## config.mk

```make
export PLATFORM = asap7
export DESIGN_NAME = i_cache
export DESIGN_NICKNAME = d
export VERILOG_FILES = /design/src/rtl/i_cache.sv
export SDC_FILE = /design/constraint.sdc
export NUM_CORES = 2
export LEC_CHECK = 0
export ABC_AREA = 1
export BUFFER_PORTS_ARGS = -buffer_cell BUFx2_ASAP7_75t_R
export CAP_MARGIN = 0
export CORE_MARGIN = 1
export CORE_UTILIZATION = 40
export CORNER = TC
export DETAILED_ROUTE_END_ITERATION = 10
export PLACE_DENSITY = 0.67
export SLEW_MARGIN = 15
export SYNTH_ARGS = -nofsm -noshare
export SYNTH_HDL_FRONTEND = slang
export SYNTH_SLANG_ARGS = --single-unit
export TNS_END_PERCENT = 5
```

## constraint.sdc

```tcl
# times in ps, capacitances in fF
create_clock -name i_clk -period 410 [get_ports i_clk]
set_input_delay 20.5 -clock i_clk [delete_from_list [all_inputs] [get_ports i_clk]]
set_output_delay 20.5 -clock i_clk [all_outputs]
set_load 0.5 [all_outputs]
```

## src/rtl/i_cache.sv

```systemverilog
// Direct-mapped instruction cache with a single outstanding line refill.
// A request accepted in cycle N is looked up in cycle N+1. A hit responds in
// that cycle. A miss fetches the whole line from backing memory, one word per
// beat in ascending order, and then returns the missed word.
module i_cache #(
  parameter int ADDR_WIDTH     = 32,
  parameter int INSTR_WIDTH    = 32,
  parameter int NUM_LINES      = 16,
  parameter int WORDS_PER_LINE = 4
) (
  input  logic                   i_clk,
  input  logic                   i_reset_n,
  input  logic                   i_req_valid,
  input  logic [ADDR_WIDTH-1:0]  i_req_addr,
  output logic                   o_req_ready,
  input  logic                   i_kill,
  input  logic                   i_flush,
  output logic                   o_rsp_valid,
  output logic [INSTR_WIDTH-1:0] o_rsp_instr,
  output logic [ADDR_WIDTH-1:0]  o_rsp_addr,
  output logic                   o_mem_req_valid,
  output logic [ADDR_WIDTH-1:0]  o_mem_addr,
  input  logic                   i_mem_req_ready,
  input  logic                   i_mem_rsp_valid,
  input  logic [INSTR_WIDTH-1:0] i_mem_rsp_data
);

  localparam int OFF_W = $clog2(WORDS_PER_LINE);
  localparam int IDX_W = $clog2(NUM_LINES);
  localparam int TAG_W = ADDR_WIDTH - 2 - OFF_W - IDX_W;
  localparam logic [OFF_W-1:0] LAST_BEAT = OFF_W'(WORDS_PER_LINE - 1);

  typedef enum logic [1:0] {
    S_IDLE,
    S_MISS_REQ,
    S_REFILL,
    S_RESPOND
  } state_t;

  state_t r_state;
  state_t w_state_nxt;

  // Line storage. Only the valid bits need a defined value after reset.
  logic [NUM_LINES-1:0]   r_valid;
  logic [TAG_W-1:0]       r_tag  [NUM_LINES];
  logic [INSTR_WIDTH-1:0] r_data [NUM_LINES*WORDS_PER_LINE];

  // The pending lookup also serves as the miss address for the refill.
  logic                  r_pend_valid;
  logic [ADDR_WIDTH-1:0] r_pend_addr;

  logic [OFF_W-1:0] r_beat;
  logic             r_killed;   // refill result must not be returned
  logic             r_flushed;  // refilled line must stay invalid

  logic [OFF_W-1:0] w_off;
  logic [IDX_W-1:0] w_idx;
  logic [TAG_W-1:0] w_tag;
  logic             w_hit;
  logic             w_lookup;
  logic             w_last_beat;
  logic             w_refill_beat;
  logic             w_accept;
  logic             w_req_ready;
  logic             w_rsp_valid;
  logic             w_mem_req_valid;

  assign w_off = r_pend_addr[2 +: OFF_W];
  assign w_idx = r_pend_addr[2 + OFF_W +: IDX_W];
  assign w_tag = r_pend_addr[ADDR_WIDTH-1 -: TAG_W];

  // A flush in the lookup cycle turns the lookup into a miss.
  assign w_hit         = r_pend_valid && r_valid[w_idx] && (r_tag[w_idx] == w_tag) && !i_flush;
  assign w_lookup      = (r_state == S_IDLE) && r_pend_valid;
  assign w_refill_beat = (r_state == S_REFILL) && i_mem_rsp_valid;
  assign w_last_beat   = w_refill_beat && (r_beat == LAST_BEAT);
  assign w_accept      = i_req_valid && w_req_ready;

  // Next-state and handshake decode.
  always_comb begin
    // NOTE: every signal written here gets a default first so no path can
    // leave it unassigned and infer a latch.
    w_state_nxt     = r_state;
    w_req_ready     = 1'b0;
    w_rsp_valid     = 1'b0;
    w_mem_req_valid = 1'b0;
    case (r_state)
      S_IDLE: begin
        w_req_ready = !i_kill && !i_flush && !(r_pend_valid && !w_hit);
        if (w_lookup && !i_kill) begin
          if (w_hit) w_rsp_valid = 1'b1;
          else       w_state_nxt = S_MISS_REQ;
        end
      end
      S_MISS_REQ: begin
        w_mem_req_valid = 1'b1;
        if (i_mem_req_ready) w_state_nxt = S_REFILL;
      end
      S_REFILL: begin
        if (w_last_beat) w_state_nxt = (r_killed || i_kill) ? S_IDLE : S_RESPOND;
      end
      S_RESPOND: begin
        w_rsp_valid = !i_kill;
        w_state_nxt = S_IDLE;
      end
      default: w_state_nxt = S_IDLE;
    endcase
  end

  // State register.
  always_ff @(posedge i_clk) begin
    // NOTE: sequential state uses non-blocking assignments so every register
    // samples the pre-edge values regardless of block ordering.
    if (!i_reset_n) r_state <= S_IDLE;
    else            r_state <= w_state_nxt;
  end

  // Pending lookup: captured on accept, dropped once the FSM settles in IDLE.
  always_ff @(posedge i_clk) begin
    if (!i_reset_n) begin
      r_pend_valid <= 1'b0;
      r_pend_addr  <= '0;
    end else if (w_accept) begin
      r_pend_valid <= 1'b1;
      r_pend_addr  <= i_req_addr;
    end else if (w_state_nxt == S_IDLE) begin
      r_pend_valid <= 1'b0;
    end
  end

  // Beat counter and sticky kill/flush flags for the refill in progress.
  always_ff @(posedge i_clk) begin
    if (!i_reset_n) begin
      r_beat    <= '0;
      r_killed  <= 1'b0;
      r_flushed <= 1'b0;
    end else begin
      if (w_refill_beat) r_beat <= r_beat + OFF_W'(1);
      if (r_state == S_IDLE) begin
        r_killed  <= 1'b0;
        r_flushed <= 1'b0;
      end else begin
        if (i_kill)  r_killed  <= 1'b1;
        if (i_flush) r_flushed <= 1'b1;
      end
    end
  end

  // Valid bits: a flush wins over validating the line on its last beat.
  always_ff @(posedge i_clk) begin
    if (!i_reset_n)                    r_valid        <= '0;
    else if (i_flush)                  r_valid        <= '0;
    else if (w_last_beat && !r_flushed) r_valid[w_idx] <= 1'b1;
  end

  // Data and tag arrays are written by the refill only.
  always_ff @(posedge i_clk) begin
    // NOTE: no reset on the arrays; a line is unreadable until its valid bit
    // is set, which happens only after every word has been written.
    if (w_refill_beat) r_data[{w_idx, r_beat}] <= i_mem_rsp_data;
    if (w_last_beat)   r_tag[w_idx]            <= w_tag;
  end

  // All outputs read as zero while reset is held.
  assign o_req_ready     = i_reset_n && w_req_ready;
  assign o_rsp_valid     = i_reset_n && w_rsp_valid;
  assign o_mem_req_valid = i_reset_n && w_mem_req_valid;
  assign o_rsp_instr     = i_reset_n ? r_data[{w_idx, w_off}] : '0;
  assign o_rsp_addr      = i_reset_n ? r_pend_addr : '0;
  assign o_mem_addr      = i_reset_n ? {r_pend_addr[ADDR_WIDTH-1:OFF_W+2], {(OFF_W+2){1'b0}}} : '0;

endmodule

```

# Yosys cells after proc, flatten, opt, wreduce, memory -nomap -nowiden
# Memory sizes are Yosys's and may differ from the RTL's. A register that Yosys moved wholly into a read port is not among the register bits.
# Index checks and enable logic that the tools add are counted.
dict set report word_totals {
  wordCells 74
  ram_bits 2432
  register_bits 55
  memories 2
}
# name depth word_bits read_ports rd_clocked_by_memory_dff wr line
set memory_table {}
lappend memory_table {r_data 64 32 1 1 1 46} ;# logic [INSTR_WIDTH-1:0] r_data [NUM_LINES*WORDS_PER_LINE];
lappend memory_table {r_tag 16 24 1 1 1 45} ;# logic [TAG_W-1:0] r_tag [NUM_LINES];
dict set report classes {
  n_addsub 1
  n_eq_ne 5
  muxes 28
  reduce_logical 27
  bitwise_logic 2
  order_cmp 2
}
# op n
set ops {}
lappend ops {{$mux 32} 3}
lappend ops {{$eq 24x24->1} 1}
lappend ops {{$logic_and 1x1->1} 16}
lappend ops {{$or 16x16->16} 1}
lappend ops {{$mux 1} 12}
lappend ops {{$mux 6} 2}
lappend ops {{$mux 2} 5}
lappend ops {{$mux 4} 2}
lappend ops {{$pmux 2 s4} 1}
lappend ops {{$eq 2x2->1 const B} 3}
lappend ops {{$logic_not 1->1} 5}
lappend ops {{$lt 4x5->1 const B} 1}
lappend ops {{$bmux 1 s4} 1}
lappend ops {{$demux 1 s4} 1}
lappend ops {{$ge 4x1->1 const B} 1}
lappend ops {{$logic_not 2->1} 2}
lappend ops {{$reduce_or 2->1} 2}
lappend ops {{$add 2x1->2 const B} 1}
lappend ops {{$eq 2x1->1 const B} 1}
lappend ops {{$pmux 1 s2} 1}
lappend ops {{$reduce_bool 2->1} 1}
lappend ops {{$logic_or 1x1->1} 1}
lappend ops {{$not 1->1} 1}

# Depth between registers and ports, before layout
dict set report logic_depth {
  ltp_word 13
  ltp_mapped 20
  depth_no_buf 16
}

# Least setup slack after synthesis
# OpenSTA, ideal clock, no wires.
dict set report synth_path {
  kind {reg-to-reg}
  startpoint {register with a tool-made name}
  endpoint {register r_pend_addr[11]}
  arrival_ps 403.8
  period_less_slack_ps 424.2
  n_path_buf 5
  path_slack_ps -14.2
  path_stages_with_launch 19
  path_cell_list {DFFHQNx1 -> BUFx4f -> BUFx4f -> BUFx4f -> AOI21x1 -> OAI21x1 -> AOI21x1 -> INVx1 -> NOR2x1 -> OAI21x1 -> NAND2x1 -> NOR3x1 -> NAND3x1 -> OAI21x1 -> NAND3x1 -> BUFx6f -> BUFx12f -> OAI21x1 -> NOR2x2}
}
# item line
set synth_rtl {}
lappend synth_rtl {{end signal: assignment} 125} ;# r_pend_addr <= i_req_addr;
lappend synth_rtl {{end: declaration} 50} ;# logic [ADDR_WIDTH-1:0] r_pend_addr;

==> results_dict.tcl <==
set metrics [dict create \
    status "finished with violations" \
    violations "negative setup slack" \
    numPortBuffers 165 \
    synthToLayoutAreaGrowth_pct 10.6 \
    grt_pass1_wl_um 67600 \
    n_fill_cell 19900 \
    dp_cells 14000 \
    finalHoldWorstSlack_ps 23.2 \
    die_h_um 67.4 \
    skew_ps 11.9 \
    gr-total-overflow 0 \
    ir_drop_mv 5.15 \
    syn-mean-instance-area_um2 0.127 \
    seq_area_um2 727 \
    end_kind "output port" \
    core_region_area_mm2 0.00425 \
    multiInputGateArea_um2 862 \
    min_period_ps 587 \
    fp.dieArea_mm2 0.00454 \
    min_to "r_data[34][8]" \
    min_from "i_mem_rsp_data[8]" \
    slowest_delay_ps 79 \
    critPathKind "flip-flop to output port" \
    startpoint_type "flip-flop" \
    num_vias 124000 \
    use_m4_pct 2.78 \
    remaining_drc_errors 0 \
    critical_path.top_delay_family "compound AO/OA/AOI/OAI gates" \
    r2r_end "r_pend_addr[30]" \
    reg2reg_depth 17 \
    rows 241 \
    worst_path_most_repeated_cell "AO21x1" \
    timing.final.ws_setup_ps -177 \
    synth.distinct_cells 35 \
    rsz0062_at_grt "yes" \
    relSlewSlack_pct 8.02 \
    cts_buffer_depth 4 \
    yosys.area.top_type "DFFHQNx1" \
    synth_seq_cells 2493 \
    grtUsagem3_pct 24.8 \
    dr_wl_m3_um 23000 \
    n_antenna_cell 0 \
    drive_gt1_share_pct 25.5 \
    max_freq_mhz 1700 \
    layout.nets 14000 \
    slowest_stage "DFFHQNx3" \
    m4_length_um 5640 \
    arrival_ps 567 \
    htree_levels 4 \
    hold_path_class "primary input to flip-flop" \
    hold_viol 0 \
    wl_um 47900 \
    die_width_um 67.4 \
    drv_cap 0 \
    slew_violations 0 \
    grt_util_all_layers_pct 12.1 \
    dp_hpwl_um 30100 \
    yosys-top-cells-area "DFFHQNx1 42%, AO21x1 17%, NOR2x1 11%" \
    hold_depth 6 \
    vias_per_cell 8.42 \
    fin_crit_sh_pct 143 \
    gp_congestion 0.583 \
    first_iter_violations 2713 \
    r2r_slack_ps -112 \
    p_leak_nw 2080 \
    yosysSeqAreaShare_pct 42.5 \
    clkSlewWorstSetupHoldPaths_ps 17 \
    path_cells "BUFx10, BUFx12f, BUFx6f, AO21x1, AO21x1, AO21x1, AO21x1, AOI21x1, BUFx3" \
    p_per_area_mw_per_mm2 8360 \
    drtAntennaViolNets 0 \
    synth_top_area_share_pct 42.5 \
    initial_core_util_pct 40.2 \
    cts_buffers 141 \
    grtUsagem2_pct 29.6 \
    cts_tree "built" \
    crit_buf_inv 4 \
    cts_root_buf "BUFx16f" \
    synth.cell_area_mm2 0.00171 \
    top_usage_layer "M2" \
    crit_required_ps 390 \
    setup_viol 86 \
    dp_slack_ps -75.8 \
    insertion_delay_ps 125 \
    worst_slew_pin_slew_ps 294 \
    firstDrtPassIters 4 \
    io_pins 170 \
    critical_path.max_fanout 55 \
    clock-sinks 2493 \
    grt_start_max_net_pins 74 \
    grt_pass1_vias 104000 \
    routedWlPerCell_um 3.24 \
    final_cells 14800 \
    synthCells 13500 \
    yosys_warnings 1 \
    wl_m2_um 18300 \
]
## worst register-to-register path: stages, from the launching register on
cell and delay (ps):
DFFHQNx3 89, BUFx12f 34, BUFx12f 29, NAND2x1 44, AOI21x1 15, AOI21x1 16
NAND2x1 19, AOI21x1 15, NOR2x1 23, NAND2x1 21, NOR2x1 16, NAND3x1 19
BUFx3 23, OAI21x1 13, NAND3x1 29, BUFx24 39, OAI21x1 48, NOR2x2 14
## per-stage QoR
stage	TNS (ps)	power (mW)	util [%]	instance area, um2
floorplan	-428	8.70	-	1710
global placement	-3871	9.00	41.2	1750
detailed placement	-3793	9.00	41.2	1750
CTS	-9053	15.8	44.4	1890
global route	-10255	16.1	44.5	1890
finish	-9495	15.8	44.5	1890
## placed cells by master, fill, tap and decap left out, types with 4 or more instances in the layout
master	instances
NOR2x2	24
TIELOx1	4
NOR3x1	4
AND3x1	52
BUFx10	44
AO221x1	12
INVx8	6
AND2x4	24
AND2x2	271
BUFx4	12
INVx3	21
BUFx8	10
DFFHQNx1	2486
NOR2x1	2073
NAND2x1	1013
AO21x1	3255
BUFx12f	96
BUFx6f	328
DFFHQNx3	6
INVx5	7
OA21x2	1175
BUFx4f	45
BUFx3	516
OR2x2	4
CKINVDCx5p33	4
NAND3x1	20
AOI21x1	443
INVx1	503
OR3x1	68
INVx6	5
OAI21x1	502
BUFx16f	28
OA211x2	205
BUFx2	575
AND3x2	4
NAND2x2	5
BUFx24	152
AOI211x1	12
## state kept, by name (all words and copies together), names as in the netlist, named ones only
| register | count |
|---|---|
| r_killed | 1 |
| r_pend_addr | 32 |
| r_data | 2048 |
| r_beat | 2 |
| r_flushed | 1 |
| r_state | 2 |
| r_valid | 16 |
| r_pend_valid | 1 |
| r_tag | 384 |
## where the power goes
part / internal, mW / switching, mW / total [mW]
combinational: 0.793 / 0.895 / 1.69
sequential: 7.23 / 0.0273 / 7.26
clock: 4.14 / 2.74 / 6.88
## synth_stat cells
cell	count
AOI221x1	3
OAI21x1	502
BUFx4f	16
AO221x1	12
INVx3	1
NOR3x1	4
BUFx3	29
AND2x4	20
AND2x2	275
NAND2x1	1018
AND4x1	2
AO32x1	3
NOR2x2	21
BUFx6f	16
DFFHQNx1	2493
NOR2x1	2076
BUFx2	1251
XOR2x2	1
BUFx12f	6
OR3x1	70
OA211x2	205
INVx1	509
OR4x1	2
AOI211x1	12
INVx2	2
NAND3x1	20
OR2x2	4
AO21x1	3257
BUFx5	7
AO22x1	2
AND3x1	57
BUFx4	3
TIELOx1	1
AOI21x1	443
OA21x2	1175
## worst max path at each step
stage / end / slack (ps) / depth (start not counted)
5_1_grt: o_rsp_instr[0] / -187 / 13
2_1_floorplan: r_pend_addr[11] / -13 / 19
6_report: o_rsp_instr[6] / -177 / 9
4_1_cts: o_rsp_valid / -178 / 17
3_3_place_gp: r_pend_addr[11] / -76 / 16
3_5_place_dp: r_pend_addr[11] / -76 / 16
## area by class of cell
cell class	instances	share of cell area [%]
timing repair inverter	3	0.0331
multi-input combinational	9184	45.5
clock buffer	211	3.95
timing repair buffer	1595	9.40
sequential	2493	38.4
inverter	512	1.22
clock inverter	44	0.337
tap	725	1.12
tie	4	0.00924
## per-layer routing
layer  vias up  share of wire [%]
M4         523                 12
M3        7895                 48
M5           9                1.8
M7           -                  0
M2       70200                 38
M6           0              0.023
M1       45700                  -
## repair_timing
action                                  4_1_cts  5_1_grt
endpoints found under the setup margin       74      183
pin swaps                                    58       43
gates resized for setup                     298       57
setup buffers                                42       20
hold endpoints to repair                   1911        0
hold buffers                                417        0
gates cloned                                 43        6
## logic make-up after synthesis
logic type             count (synthesis)  synth area share [%]
AO/OA/AOI/OAI                       5614                  31.8
AND/OR/NAND/NOR                     3569                  18.5
flip-flops                          2493                  42.5
buffers and inverters               1840                  7.19
XOR/XNOR                               1               0.00938
other                                  1               0.00256
Power figures use the tool's default switching activity.
